`src/rtl/tree_sched_pkg.sv`:
```
// Shared types, default sizes and helpers for the tree-ensemble scheduler.
package tree_sched_pkg;

    localparam int unsigned N_TREES_DEF = 8;
    localparam int unsigned TIMEOUT_DEF = 1024;
    localparam int unsigned IDX_W       = $clog2(N_TREES_DEF);
    localparam int unsigned TMO_W       = $clog2(TIMEOUT_DEF + 1);

    typedef enum logic [1:0] {
        IDLE = 2'd0,
        RUN  = 2'd1,
        SUM  = 2'd2,
        OUT  = 2'd3
    } state_e;

    // Sign-extend the low w bits of v (bits above w are expected to be zero).
    function automatic logic [63:0] sext64(input logic [63:0] v, input int unsigned w);
        logic [63:0] hi_mask;
        hi_mask = ~64'd0 << w;
        return v[6'(w - 1)] ? (v | hi_mask) : (v & ~hi_mask);
    endfunction

endpackage

```
`src/rtl/tree_sched_accum.sv`:
```
// Serial accumulator for the SUM phase: one per-tree score added per cycle onto BIAS.
module tree_sched_accum
    import tree_sched_pkg::*;
#(
    parameter int unsigned             N_TREES = N_TREES_DEF,
    parameter int unsigned             SCORE_W = 18,
    parameter int unsigned             ACC_W   = 22,
    parameter logic signed [ACC_W-1:0] BIAS    = '0
) (
    input  logic                            clk,
    input  logic                            rst_n,
    input  logic                            load,
    input  logic                            en,
    input  logic [N_TREES*SCORE_W-1:0]      scores,
    output logic signed [ACC_W-1:0]         acc,
    output logic                            last_c
);

    localparam int unsigned IW = (N_TREES > 1) ? $clog2(N_TREES) : 1;

    logic [IW-1:0]           idx_q, idx_d;
    logic signed [ACC_W-1:0] acc_q, acc_d;
    logic [SCORE_W-1:0]      score_sel;

    always_comb begin
        idx_d     = idx_q;
        acc_d     = acc_q;
        score_sel = scores[idx_q * SCORE_W +: SCORE_W];
        if (load) begin
            idx_d = '0;
            acc_d = BIAS;
        end else if (en) begin
            acc_d = acc_q + ACC_W'(sext64(64'(score_sel), SCORE_W));
            idx_d = (idx_q == IW'(N_TREES - 1)) ? '0 : idx_q + IW'(1);
        end
    end

    always_ff @(posedge clk or negedge rst_n) begin
        if (!rst_n) begin
            idx_q <= '0;
            acc_q <= '0;
        end else begin
            idx_q <= idx_d;
            acc_q <= acc_d;
        end
    end

    assign acc    = acc_q;
    assign last_c = en && (idx_q == IW'(N_TREES - 1));

endmodule

```
`src/rtl/tree_ensemble_sched.sv`:
```
// Starts N_TREES ap_ctrl_hs engines, collects their scores, sums them onto BIAS.
// Optional RUN watchdog enabled by defining TREE_SCHED_TIMEOUT_EN.
module tree_ensemble_sched
    import tree_sched_pkg::*;
#(
    parameter int unsigned             N_TREES        = N_TREES_DEF,
    parameter int unsigned             SCORE_W        = 18,
    parameter int unsigned             ACC_W          = 22,
    parameter logic signed [ACC_W-1:0] BIAS           = '0,
    parameter int unsigned             TIMEOUT_CYCLES = TIMEOUT_DEF
) (
    input  logic                         ap_clk,
    input  logic                         ap_rst_n,
    input  logic                         in_valid,
    output logic                         in_ready,
    output logic [N_TREES-1:0]           eng_start,
    input  logic [N_TREES-1:0]           eng_ready,
    input  logic [N_TREES-1:0]           eng_done,
    input  logic [N_TREES*SCORE_W-1:0]   eng_score,
    output logic                         out_valid,
    input  logic                         out_ready,
    output logic signed [ACC_W-1:0]      out_score,
    output logic                         out_err,
    output logic                         busy
);

    if (ACC_W < SCORE_W + $clog2(N_TREES + 1) || TIMEOUT_CYCLES < 1) begin : g_param_chk
        $error("tree_ensemble_sched: ACC_W too narrow for the ensemble sum or TIMEOUT_CYCLES is zero");
    end

    state_e                     state_q, state_d;
    logic [N_TREES-1:0]         start_pend_q, start_pend_d;
    logic [N_TREES-1:0]         done_seen_q, done_seen_d;
    logic [N_TREES*SCORE_W-1:0] score_q, score_d;
    logic                       in_ready_q, in_ready_d;
    logic                       busy_q, busy_d;
    logic                       out_valid_q, out_valid_d;
    logic                       acc_load, acc_en, acc_last_c;

`ifdef TREE_SCHED_TIMEOUT_EN
    localparam int unsigned TW = $clog2(TIMEOUT_CYCLES + 1);
    logic [TW-1:0] tmo_q, tmo_d;
    logic          err_q, err_d;
`endif

    always_comb begin
        state_d      = state_q;
        start_pend_d = start_pend_q;
        done_seen_d  = done_seen_q;
        score_d      = score_q;
        acc_load     = 1'b0;
        acc_en       = 1'b0;
`ifdef TREE_SCHED_TIMEOUT_EN
        err_d        = err_q;
        tmo_d        = (state_q == RUN) ? tmo_q + TW'(1) : '0;
`endif
        case (state_q)
            IDLE: begin
                if (in_valid && in_ready_q) begin
                    start_pend_d = '1;
                    done_seen_d  = '0;
                    score_d      = '0;
                    state_d      = RUN;
`ifdef TREE_SCHED_TIMEOUT_EN
                    err_d        = 1'b0;
`endif
                end
            end
            RUN: begin
                start_pend_d = start_pend_q & ~eng_ready;
                // Only the first done per engine captures its score.
                for (int unsigned k = 0; k < N_TREES; k++) begin
                    if (eng_done[k] && !done_seen_q[k]) begin
                        done_seen_d[k]                    = 1'b1;
                        score_d[k*SCORE_W +: SCORE_W] = eng_score[k*SCORE_W +: SCORE_W];
                    end
                end
                if (&done_seen_d) begin
                    state_d      = SUM;
                    start_pend_d = '0;
                    acc_load     = 1'b1;
                end
`ifdef TREE_SCHED_TIMEOUT_EN
                else if (tmo_q == TW'(TIMEOUT_CYCLES - 1)) begin
                    state_d      = SUM;
                    start_pend_d = '0;
                    acc_load     = 1'b1;
                    err_d        = 1'b1;
                end
`endif
            end
            SUM: begin
                acc_en = 1'b1;
                if (acc_last_c) state_d = OUT;
            end
            OUT: begin
                if (out_ready) begin
                    state_d = IDLE;
`ifdef TREE_SCHED_TIMEOUT_EN
                    err_d   = 1'b0;
`endif
                end
            end
            default: state_d = IDLE;
        endcase
        in_ready_d  = (state_d == IDLE);
        busy_d      = (state_d != IDLE);
        out_valid_d = (state_d == OUT);
    end

    always_ff @(posedge ap_clk or negedge ap_rst_n) begin
        if (!ap_rst_n) begin
            state_q      <= IDLE;
            start_pend_q <= '0;
            done_seen_q  <= '0;
            score_q      <= '0;
            in_ready_q   <= 1'b0;
            busy_q       <= 1'b0;
            out_valid_q  <= 1'b0;
        end else begin
            state_q      <= state_d;
            start_pend_q <= start_pend_d;
            done_seen_q  <= done_seen_d;
            score_q      <= score_d;
            in_ready_q   <= in_ready_d;
            busy_q       <= busy_d;
            out_valid_q  <= out_valid_d;
        end
    end

`ifdef TREE_SCHED_TIMEOUT_EN
    always_ff @(posedge ap_clk or negedge ap_rst_n) begin
        if (!ap_rst_n) begin
            tmo_q <= '0;
            err_q <= 1'b0;
        end else begin
            tmo_q <= tmo_d;
            err_q <= err_d;
        end
    end
    assign out_err = err_q;
`else
    assign out_err = 1'b0;
`endif

    tree_sched_accum #(
        .N_TREES (N_TREES),
        .SCORE_W (SCORE_W),
        .ACC_W   (ACC_W),
        .BIAS    (BIAS)
    ) u_accum (
        .clk    (ap_clk),
        .rst_n  (ap_rst_n),
        .load   (acc_load),
        .en     (acc_en),
        .scores (score_q),
        .acc    (out_score),
        .last_c (acc_last_c)
    );

    assign in_ready  = in_ready_q;
    assign busy      = busy_q;
    assign out_valid = out_valid_q;
    assign eng_start = start_pend_q;

endmodule
```
`config.mk`:
```
export PLATFORM = asap7
export DESIGN_NAME = tree_ensemble_sched
export DESIGN_NICKNAME = d
export VERILOG_FILES = /design/src/rtl/tree_sched_pkg.sv /design/src/rtl/tree_sched_accum.sv /design/src/rtl/tree_ensemble_sched.sv
export SDC_FILE = /design/constraint.sdc
export NUM_CORES = 1
export LEC_CHECK = 0
export ABC_AREA = 1
export BUFFER_PORTS_ARGS = -buffer_cell BUFx2_ASAP7_75t_R
export CAP_MARGIN = 20
export CELL_PAD_IN_SITES_DETAIL_PLACEMENT = 0
export CELL_PAD_IN_SITES_GLOBAL_PLACEMENT = 1
export CORE_ASPECT_RATIO = 0.5
export CORE_UTILIZATION = 35
export CORNER = TC
export DETAILED_ROUTE_END_ITERATION = 10
export GPL_TIMING_DRIVEN = 0
export PLACE_DENSITY_LB_ADDON = 0.1
export SLEW_MARGIN = 10
export SYNTH_ARGS = -nofsm -noshare
export SYNTH_HDL_FRONTEND = slang
export SYNTH_SLANG_ARGS = --single-unit
```
`constraint.sdc`:
```
# times in ps, capacitances in fF
create_clock -name ap_clk -period 518 [get_ports ap_clk]
set_clock_uncertainty 20 [all_clocks]
set_input_delay 129.5 -clock ap_clk [delete_from_list [all_inputs] [get_ports ap_clk]]
set_output_delay 129.5 -clock ap_clk [all_outputs]
set_load 0.5 [all_outputs]
```
Word level (Yosys, flattened, before mapping)
Cells that the tools add are included.
{ "word_totals": {"regBits": 190, "in_bits": 164} }
{ "op_classes": {"n_addsub": 2, "multipliers": 1, "n_eq_ne": 14, "shifts": 1, "muxes": 45, "bitwise_logic": 2, "reduce_logical": 33} }
{ "op_table": {"columns": ["op", "n"], "rows": [
  ["$pmux 144 s2", 1],
  ["$mux 144", 1],
  ["$mux 18", 8],
  ["$shiftx 144x9->18", 1],
  ["$mux 22", 3],
  ["$pmux 8 s2", 2],
  ["$mux 8", 3],
  ["$reduce_and 3->1", 8],
  ["$add 22x22->22", 1],
  ["$mux 1", 19],
  ["$ne 2x2->1 const B", 9],
  ["$logic_and 1x1->1", 10],
  ["$mux 3", 3],
  ["$and 8x8->8", 1],
  ["$logic_not 1->1", 8],
  ["$mux 2", 4],
  ["$not 8->8", 1],
  ["$pmux 2 s4", 1],
  ["$reduce_and 8->1", 1],
  ["$mul 3x4->7 const B", 1],
  ["$eq 2x2->1 const B", 3],
  ["$reduce_bool 2->1", 3],
  ["$logic_not 2->1", 2],
  ["$add 3x1->3 const B", 1],
  ["3 further kinds", 3]
]} }

Depth between registers and ports, before layout
Gate-level depths: netlist of run 1.
{ "depth": {"word_depth": 8, "mapped_depth": 17} }

Modules after synthesis
From an unflattened synthesis of run 1, not the netlist that was laid out.
{ "unflattened": {"cells_unflattened": 1496, "area_unflattened_um2": 198.478} }
{ "modules_own_cells": {"columns": ["module", "n_inst", "cells_each", "area_per_inst_um2", "seq_area_each_um2"], "rows": [
  ["tree_ensemble_sched", 1, 761, 116.815, 62.548],
  ["tree_sched_accum", 1, 735, 81.663, 9.477]
]} }

Least setup slack after synthesis of run 1
Ideal clock, no wire load.
{ "synth_path": {"kind": "reg-to-reg", "start": "register u_accum.idx_q[1]", "end": "register u_accum.acc_q[14], in the netlist u_accum.acc[14]", "arrival_ps": 394.3, "t_required_ps": 474.5, "setup_slack_ps": 80.2, "path_stages_with_launch": 16, "period_less_slack_ps": 437.8, "path_cell_list": "DFFASRHQNx1 > INVx4 > BUFx12f > BUFx12f > NOR2x1 > OAI21x1 > AOI21x1 > OAI21x1 > FAx1 > NAND3x1 > OAI21x1 > AOI21x1 > OAI21x1 > AOI21x1 > OAI21x1 > OAI21x1"} }
{ "synth_between": {"elab_chain_cells": 6} }
{ "synth_lines": {"columns": ["element", "line_no", "rtl"], "rows": [
  ["from (decl)", "tree_sched_accum.sv:21", "logic [IW-1:0] idx_q, idx_d;"],
  ["from (signal assigned)", "tree_sched_accum.sv:43", "idx_q <= idx_d;"],
  ["$mul 3x4->7", "tree_sched_accum.sv:28", "score_sel = scores[idx_q * SCORE_W +: SCORE_W];"],
  ["$shiftx 144x9->18", "tree_sched_accum.sv:28", null],
  ["$mux 22", "tree_sched_pkg.sv:20", "return v[6'(w - 1)] ? (v | hi_mask) : (v & ~hi_mask);"],
  ["$add 22x22->22", "tree_sched_accum.sv:33", "acc_d = acc_q + ACC_W'(sext64(64'(score_sel), SCORE_W));"],
  ["$mux 22", "tree_sched_accum.sv:32", "end else if (en) begin"],
  ["$mux 22", "tree_sched_accum.sv:29", "if (load) begin"],
  ["to (signal assigned)", "tree_sched_accum.sv:41", "acc_q <= '0;"],
  ["to (signal assigned)", "tree_sched_accum.sv:44", "acc_q <= acc_d;"],
  ["to (decl)", "tree_sched_accum.sv:22", "logic signed [ACC_W-1:0] acc_q, acc_d;"]
]} }
No other way between the ends. The select of a mux whose other input is x is not followed.
A chain may end at the register's enable or synchronous reset.

Worst setup path after layout of run 1
{ "layout_path": {"start": "register u_accum.idx_q[1]", "end": "register u_accum.acc_q[18], in the netlist u_accum.acc[18]"} }
Same word-level chain as after synthesis.

==> impl_metrics.tcl, run 1 <==
set metrics [dict create \
    critical_path.endpoint "u_accum.acc[18]" \
    cts-root-buf "BUFx8" \
    first_global_vias 12200 \
    hold_buffers 0 \
    nNetsFinal 1810 \
    cts_resized 0 \
    yosysWarnings 1 \
    crit_required_ps 558 \
    core-area_um2 492.2 \
    synthAdderAreaFrac 0.002688 \
    cap_violations 0 \
    synthFlopType "DFFASRHQNx1" \
    antenna-diode-count 0 \
    multiInputGateArea_um2 83.35 \
    r2r-start "u_accum.idx_q[1]" \
    cts_max_path_buffers 2 \
    synth_simple_gate_area_frac 0.1814 \
    stdcell_count 1804 \
    power.density_mw_per_mm2 11620 \
    clk_latency_ps 84 \
    grt_max_degree 59 \
    outcome "finished clean" \
    cp_top_family "compound AO/OA/AOI/OAI gates" \
    ys_seq_area_frac 0.4150 \
    overflow 0 \
    die_w_um 33.49 \
    worst_slew_pin_slew_ps 198.4 \
    dp_slack_ps 22.80 \
    cts_made_buffers 17 \
    path_depth 15 \
    period_needed_ps 503.6 \
    fmax_ghz 1.986 \
    r2r_slack_ps 14 \
    yosysMostFrequentCell "INVx1" \
    wl_m3_mm 2.353 \
    yosys_register_bits 190 \
    grt_util_all_layers 0.1004 \
    async_flop_share 1.000 \
    cp_num_buf_inv 3 \
    m2_length_mm 2.090 \
    start_util 0.3526 \
    post-dp-hpwl_mm 3.958 \
    worst_setup_path_start_kind "flop" \
    peakVddDrop_v 0.003223 \
    crit_path_max_incr_delay_ps 78 \
    cts_sinks 190 \
    rows 58 \
    ys_types 43 \
    synth_top_cells_by_area "DFFASRHQNx1, AO22x1, NOR2x1, OAI21x1, INVx1" \
    setup.worst_path.start "u_accum.idx_q[1]" \
    cpMaxStageDelayCell "DFFASRHQNx1" \
    syn_inst 1238 \
    wl_m4_um 339 \
    synth_xor_area_frac 0.01126 \
    setup_slack_ps 14.43 \
    synth_area_um2 173.6 \
    via_per_inst 7.246 \
    finalMaxSlewViolations 0 \
    synthToLayoutAreaGrowth_pct 20.55 \
    min_path_type "in2async" \
    dp_cells 1772 \
    reg2reg_to "u_accum.acc[18]" \
    power_uw 2432 \
    synth_common_cells "INVx1, DFFASRHQNx1, NOR2x1, AO22x1, OAI21x1" \
    drive_gt1_frac 0.2165 \
    grt_pass1_wl_mm 7.185 \
    cts_setup_buffers 0 \
    portBuffers 196 \
    synth_top_cell_by_area "DFFASRHQNx1" \
    num_vias 13070 \
    setup_viol 0 \
    h-tree-depth 4 \
    total_leakage_power_uw 0.1464 \
    end_kind "flop" \
    ant_nets 0 \
    reg2regPathDepth 15 \
    maxSlewHeadroom 0.3800 \
    drt_wl_total_mm 4.946 \
    finalSetupTns_ps 0 \
    firstDrtPassIters 3 \
    place_congestion 0.6085 \
    critPathArrivalTime_ps 544 \
    path_cells "INVx4 > BUFx12f > BUFx12f > NOR2x1 > OAI21x1 > AOI21x1 > NOR2x2 > FAx1 > NAND3x1 > OAI21x1 > AOI21x1 > OAI21x1 > AOI21x1 > AND2x2 > OAI21x1" \
    nFillCells 2586 \
    synth_comb_area_leader "compound AO/OA/AOI/OAI gates" \
    drc_errors 0 \
    hold_viol 0 \
    wl_per_cell_um 2.742 \
    cp_max_fo 10 \
    timing.hold.ws_ps 22.04 \
    drtIter0Drc 164 \
    clkTransAtPathRegs_ps 15 \
    die_y_um 17.75 \
    avgSynthCellArea_um2 0.1402 \
    die-area_um2 594.3 \
    worstSetupPathType "reg2reg" \
    rsz0062_at_grt "false" \
    layout.area.seq_um2 72.03 \
    synth-compound-area-share 0.2849 \
    path_common_cell "OAI21x1" \
    tritoncts "done" \
    period_share 0.9721 \
    synth_top_area_frac 0.4150 \
    ios 198 \
]
[layout make-up]
type,count,area share
Tap cell,146,0.02035
Clock buffer,19,0.02669
Tie cell,191,0.03993
Buffer,52,0.03436
Clock inverter,13,0.008990
Sequential cell,190,0.3443
Timing Repair Buffer,199,0.07491
Inverter,245,0.05213
Multi-Input combinational cell,749,0.3984
[logic make-up after synthesis]
family                   Yosys count
flip-flops                       190
AND/OR/NAND/NOR                  322
adder cells (fa/ha/maj)            3
other                              2
buffers and inverters            297
XOR/XNOR                          12
AO/OA/AOI/OAI                    412
[worst min path at each step]
stage / start / end / slack, ps
after floorplan: done_seen_q[2] / done_seen_q[2] / 40
after global placement: done_seen_q[0] / done_seen_q[0] / 41
after detailed placement: done_seen_q[6] / done_seen_q[6] / 42
after CTS: ap_rst_n / u_accum.acc[21] / 19
after global routing: ap_rst_n / u_accum.acc[21] / 18
final: ap_rst_n / u_accum.acc[21] / 22
[layer usage]
layer  share of wire  GRT usage
M4             0.069    0.02708
M6                 0          0
M7                 0          0
M3              0.48     0.1950
M2              0.42     0.2463
M5             0.033    0.02417
[registers in the layout (all words and copies together), names as in the netlist]
register / cells
busy: 1
done_seen_q: 8
eng_start: 8
in_ready: 1
out_valid: 1
score_q: 144
state_q: 2
u_accum.acc: 22
u_accum.idx_q: 3
[layout by cell type, fill, tap and decap left out, drive strengths merged]
master     instances
AND2              17
AND3               3
AO21              41
AO22             146
AO221              1
AO32               5
AOI21             71
AOI22              2
BUF              270
CKINVDC            2
DFFASRHQN        190
FA                 1
INV              256
MAJ                2
NAND2             78
NAND3             24
NOR2             187
NOR3               3
OA21              10
OA211              1
OAI21            118
OAI22             17
OR2                3
OR3                5
OR4                1
OR5                1
TIEHI            190
TIELO              1
XNOR2              1
XOR2              11
[through the flow]
step                      utilization  area (um2)
after floorplan                     -       181.8
after global placement         0.4071       200.4
after detailed placement       0.4099       201.8
after CTS                      0.4251       209.2
after global routing           0.4251       209.2
final                          0.4251       209.2
[where the power goes]
part | switching, uW | internal (uW) | total (uW)
registers | 109 | 553 | 662
clock network | 207 | 246 | 453
logic | 801 | 516 | 1320
total | 1120 | 1310 | 2430
Note: power is estimated with default switching activity, not from simulation.
==> run 2, diff against run 1 <==
Settings changed: CELL_PAD_IN_SITES_DETAIL_PLACEMENT 0 to 2, CELL_PAD_IN_SITES_GLOBAL_PLACEMENT 1 to 2, PLACE_DENSITY set to 0.8, PLACE_DENSITY_LB_ADDON 0.1 to unset.
==> run 2 against run 1 <==
Against the previous run:
- via count grew 3.5%
- largest power group unchanged
- critical path depth did not move
- clock-buffer cell count up 5
- sequential share of layout area about the same
- utilization about the same
- global-route usage up 1.1 points
- hold slack improved by 1.6 ps
==> impl_metrics.tcl, run 2 (synthesis results as in run 1) <==
set metrics [dict create \
    outcome "finished clean" \
    overflow 0 \
    path_depth 15 \
    drive_gt1_frac 0.2170 \
    worst_slew_pin_slew_ps 153.7 \
    fmax_ghz 1.996 \
    start_util 0.3526 \
    cts-root-buf "BUFx8" \
    min_path_type "in2async" \
    place_congestion 0.5957 \
    peakVddDrop_v 0.003416 \
    portBuffers 196 \
    hold_viol 0 \
    final_cell_mix "INVx1, BUFx2, DFFASRHQNx1, TIEHIx1, NOR2x1" \
    cp_max_fo 10 \
    switching_share 0.4584 \
    cts_made_buffers 17 \
    reg2regPathDepth 15 \
    die_y_um 17.75 \
    power.density_mw_per_mm2 11750 \
    grt_util_all_layers 0.1114 \
    nNetsFinal 1812 \
    rsz0062_at_grt "false" \
    worst_setup_path_start_kind "flop" \
    nFillCells 3071 \
    post-dp-hpwl_mm 4.314 \
    p_seq_frac 0.270 \
    drt_wl_total_mm 5.427 \
    synthToLayoutAreaGrowth_pct 20.46 \
    p_switching_uw 1126 \
    regMostFlops "score_q" \
    wl_per_cell_um 3.007 \
    cpMaxStageDelayCell "DFFASRHQNx1" \
    core-area_um2 492.2 \
    ant_nets 0 \
    largest_register_ffs 144 \
    first_global_vias 13410 \
    cap_violations 0 \
    p_int_uw 1330 \
    period_share 0.9672 \
    clkTransAtPathRegs_ps 14 \
    path_cells "INVx4 > BUFx12f > BUFx12f > NOR2x1 > OAI21x1 > AOI21x1 > NOR2x2 > FAx1 > NAND3x1 > OAI21x1 > AOI21x1 > OAI21x1 > AOI21x1 > AND2x2 > OAI21x1" \
    crit_required_ps 558 \
    total_leakage_power_uw 0.1465 \
    end_kind "flop" \
    period_needed_ps 501.0 \
    stdcell_count 1805 \
    power_frac_comb 0.548 \
    grt_max_degree 63 \
    clk_latency_ps 83 \
    pwr-share-clk 0.182 \
    grt_pass1_wl_mm 8.016 \
    die-area_um2 594.3 \
    firstDrtPassIters 4 \
    num_vias 13520 \
    antenna-diode-count 0 \
    drtIter0Drc 195 \
    rows 58 \
    maxSlewHeadroom 0.5198 \
    dp_cells 1772 \
    worstSetupPathType "reg2reg" \
    finalMaxSlewViolations 0 \
    crit_path_max_incr_delay_ps 77 \
    cts_sinks 190 \
    tritoncts "done" \
    die_w_um 33.49 \
    via_per_inst 7.492 \
    path_common_cell "OAI21x1" \
    ios 198 \
    cp_num_buf_inv 3 \
    cts_max_path_buffers 2 \
    drc_errors 0 \
    cp_top_family "compound AO/OA/AOI/OAI gates" \
    setup_viol 0 \
    h-tree-depth 4 \
    critPathArrivalTime_ps 541 \
    final_common_cell "INVx1" \
    finalSetupTns_ps 0 \
]
-- run 2: cell count changes in the layout (fill, tap and decap cells not counted), moves of 2 or more --
cell    delta
BUFx2      +2
BUFx10     +2
INVx6      -2
INVx8      -2
INVx3      +3
BUFx3      +2
INVx5      -4
-- run 2: area by class of cell --
| cell class | instances | area [um2] | area share |
|---|---|---|---|
| multi-input cells | 749 | 83.35 | 0.3987 |
| flip-flops and latches | 190 | 72.03 | 0.3445 |
| clock buffers | 24 | 6.313 | 0.03020 |
| well taps | 146 | 4.257 | 0.02036 |
| plain buffers | 52 | 7.188 | 0.03438 |
| clock inverters | 7 | 0.8165 | 0.003905 |
| inverters | 245 | 10.91 | 0.05217 |
| repair buffers | 201 | 15.85 | 0.07581 |
| tie cells | 191 | 8.354 | 0.03996 |
-- run 2: final timing paths --
check	from	to	slack, ps
worst min register to register	done_seen_q[4]	done_seen_q[4]	41
worst max-delay path	u_accum.idx_q[1]	u_accum.acc[18]	17
worst max register to register	u_accum.idx_q[1]	u_accum.acc[18]	17
min in group ap_clk	done_seen_q[4]	done_seen_q[4]	41
worst min-delay path	ap_rst_n	u_accum.acc[18]	24
max in group asynchronous	ap_rst_n	score_q[108]	295
-- run 2: worst reg2reg max path: cells and delay by family (launching register included) --
| family | cells | stage delay [ps] |
|---|---|---|
| compound gates | 7 | 176 |
| simple gates | 4 | 95 |
| flops | 1 | 77 |
| buf+inv | 3 | 71 |
| fa+ha+maj | 1 | 41 |
-- run 2: routing by layer --
metal | vias up | track usage | routed length [um]
M1 | 4680 | - | -
M2 | 7823 | 0.2462 | 2000
M3 | 816 | 0.2396 | 2808
M4 | 204 | 0.02747 | 416
M5 | 0 | 0.02822 | 203
M6 | 0 | 0 | 0
M7 | - | 0 | 0
-- run 2: repair_timing --
item,4_1_cts,5_1_grt
hold buffers,0,0
setup buffers,0,2
resized for setup,0,0
setup endpoints to repair,0,2
-- run 2: per-stage QoR --
step	setup WS, ps	total power (uW)	cell area, um2	hold slack (ps)	utilization
after detailed placement	15.12	2010	201.8	42.07	0.4099
after global routing	3.591	2540	209.1	21.25	0.4248
after global placement	1.943	1978	200.4	41.02	0.4071
final	16.97	2457	209.1	23.68	0.4248
after CTS	13.20	2458	208.9	22.82	0.4244
after floorplan	80.20	1739	181.8	39.58	-
-- run 2: power by group through the flow --
stage | clock, uW | combinational (uW) | sequential (uW)
floorplan | 0 | 1080 | 654
global placement | 0 | 1310 | 669
detailed placement | 0 | 1340 | 672
CTS | 449 | 1340 | 665
global route | 462 | 1400 | 672
finish | 447 | 1350 | 663
==> run 3, diff against run 2 <==
Settings changed: BUFFER_PORTS_ARGS -buffer_cell BUFx2_ASAP7_75t_R to unset, DONT_BUFFER_PORTS set to 1, HOLD_SLACK_MARGIN set to 12.0, PLACE_DENSITY 0.8 to 0.75.
==> run 3 against run 2 <==
Against the previous run:
- final area is 6.9% lower
- power decreased by 2.5%
- cell count decreased by 11%
- largest cell class unchanged
- maximum frequency up 0.38%
- largest power group unchanged
- clock-buffer cell count decreased by 3
- clock power grew 2%
- critical path type unchanged
- via count down 6.6%
- critical endpoint is now u_accum.acc[14]
==> impl_metrics.tcl, run 3 (synthesis results as in run 1) <==
set metrics [dict create \
    cp_max_fo 10 \
    clk_latency_ps 84 \
    final_common_cell "INVx1" \
    post-dp-hpwl_mm 4.065 \
    min_path_type "in2async" \
    path_common_cell "OAI21x1" \
    antenna-diode-count 0 \
    num_vias 12630 \
    via_per_inst 7.819 \
    place_congestion 0.5779 \
    critPathArrivalTime_ps 539 \
    grt_util_all_layers 0.1067 \
    crit_path_max_incr_delay_ps 77 \
    clkTransAtPathRegs_ps 17 \
    period_needed_ps 499.1 \
    drc_errors 0 \
    start_util 0.3526 \
    setup_viol 0 \
    regMostFlops "score_q" \
    tritoncts "done" \
    drive_gt1_frac 0.1157 \
    outcome "finished clean" \
    first_global_vias 12140 \
    hold_viol 0 \
    power.density_mw_per_mm2 12300 \
    nFillCells 2896 \
    cts_resized 0 \
    finalMaxSlewViolations 0 \
    portBuffers 0 \
    core-area_um2 492.2 \
    peakVddDrop_v 0.003245 \
    cts_made_buffers 17 \
    ant_nets 0 \
    drtIter0Drc 172 \
    power_uw 2395 \
    worst_slew_pin_slew_ps 251.8 \
    die_y_um 17.75 \
    drt_wl_total_mm 5.311 \
    maxSlewHeadroom 0.2131 \
    ios 198 \
    crit_required_ps 557 \
    finalSetupTns_ps 0 \
    path_cells "INVx4 > BUFx12f > BUFx12f > NOR2x1 > OAI21x1 > AOI21x1 > NOR2x2 > FAx1 > NAND3x1 > OAI21x1 > AOI21x1 > OAI21x1 > AOI21x1 > AND2x2 > OAI21x1" \
    period_share 0.9636 \
    die_w_um 33.49 \
    fmax_ghz 2.004 \
    cap_violations 0 \
    cpMaxStageDelayCell "DFFASRHQNx1" \
    total_leakage_power_uw 0.1325 \
    firstDrtPassIters 4 \
    rsz0062_at_grt "true" \
    cp_num_buf_inv 3 \
    cts-root-buf "BUFx8" \
    end_kind "flop" \
    cts_max_path_buffers 2 \
    wl_per_cell_um 3.289 \
    grt_max_degree 172 \
    worstSetupPathType "reg2reg" \
    rows 58 \
    worst_setup_path_start_kind "flop" \
    cp_top_family "compound AO/OA/AOI/OAI gates" \
    synthToLayoutAreaGrowth_pct 12.20 \
    cts_sinks 190 \
    h-tree-depth 4 \
    die-area_um2 594.3 \
    overflow 0 \
    final_cell_mix "INVx1, DFFASRHQNx1, TIEHIx1" \
    nNetsFinal 1621 \
    grt_pass1_wl_mm 7.567 \
    largest_register_ffs 144 \
]
==> run 3: path summary, 6_finish.rpt <==
check                      depth (start not counted)  slack (ps)               to        startpoint
hold / removal                                     0          17      score_q[21]          ap_rst_n
max in group asynchronous                          1         339     eng_start[1]          ap_rst_n
setup / recovery                                  15          19  u_accum.acc[14]  u_accum.idx_q[1]
min in group ap_clk                                1          29      score_q[22]     eng_score[22]
hold reg to reg                                    1          41   done_seen_q[4]    done_seen_q[4]
setup reg to reg                                  15          19  u_accum.acc[14]  u_accum.idx_q[1]
==> run 3: report_power, final <==
| group | total (uW) | internal (uW) | switching [uW] | leakage, uW |
|---|---|---|---|---|
| clock | 454 | 253 | 201 | 0.0107 |
| combinational | 1280 | 474 | 805 | 0.0931 |
| sequential | 662 | 553 | 109 | 0.0286 |
| total | 2400 | 1280 | 1120 | 0.132 |
==> run 3: routing by layer <==
metal / vias to the layer above / global-route usage / part of all wire / wire [um]
M2: 7388 / 0.2349 / 0.38 / 2003
M4: 233 / 0.02999 / 0.076 / 403
M6: 0 / 0 / 0 / 0
M1: 4297 / - / - / -
M3: 707 / 0.2075 / 0.47 / 2476
M5: 2 / 0.05414 / 0.081 / 428
M7: - / 0 / 0 / 0
==> run 3: final cells by class <==
class	count	area, um2	share of cell area
Multi-Input combinational cell	749	83.35	0.4280
Clock inverter	11	1.604	0.008236
Clock buffer	21	5.861	0.03010
Timing Repair Buffer	10	1.181	0.006065
Buffer	52	7.188	0.03691
Inverter	245	10.91	0.05600
Sequential cell	190	72.03	0.3699
Tie cell	191	8.354	0.04290
Tap cell	146	4.257	0.02186
==> run 3: what timing repair did <==
item	4_1_cts	5_1_grt
setup endpoints to repair	0	5
hold endpoints to repair	20	10
hold buffers	1	2
setup buffers	0	6
==> run 3: worst register-to-register path: stages, from the launching register on <==
cell and delay [ps]:
DFFASRHQNx1 77, INVx4 22, BUFx12f 27, BUFx12f 22, NOR2x1 26, OAI21x1 17, AOI21x1 27, NOR2x2 22
FAx1 46, NAND3x1 20, OAI21x1 35, AOI21x1 24, OAI21x1 32, AOI21x1 21, AND2x2 25, OAI21x1 12
==> run 3: metrics by stage <==
step / cells / cell area, um2 / hold slack, ps / utilization / setup slack (ps)
floorplan: 1427 / 181.8 / 39.58 / - / 80.20
global placement: 1573 / 186.1 / 40.92 / 0.3781 / 25.83
detailed placement: 1573 / 186.1 / 41.97 / 0.3781 / 15.95
CTS: 1606 / 193.6 / 14.57 / 0.3934 / 13.21
global route: 1615 / 194.7 / 12.67 / 0.3957 / -4.002
finish: 1615 / 194.7 / 17.47 / 0.3957 / 18.88
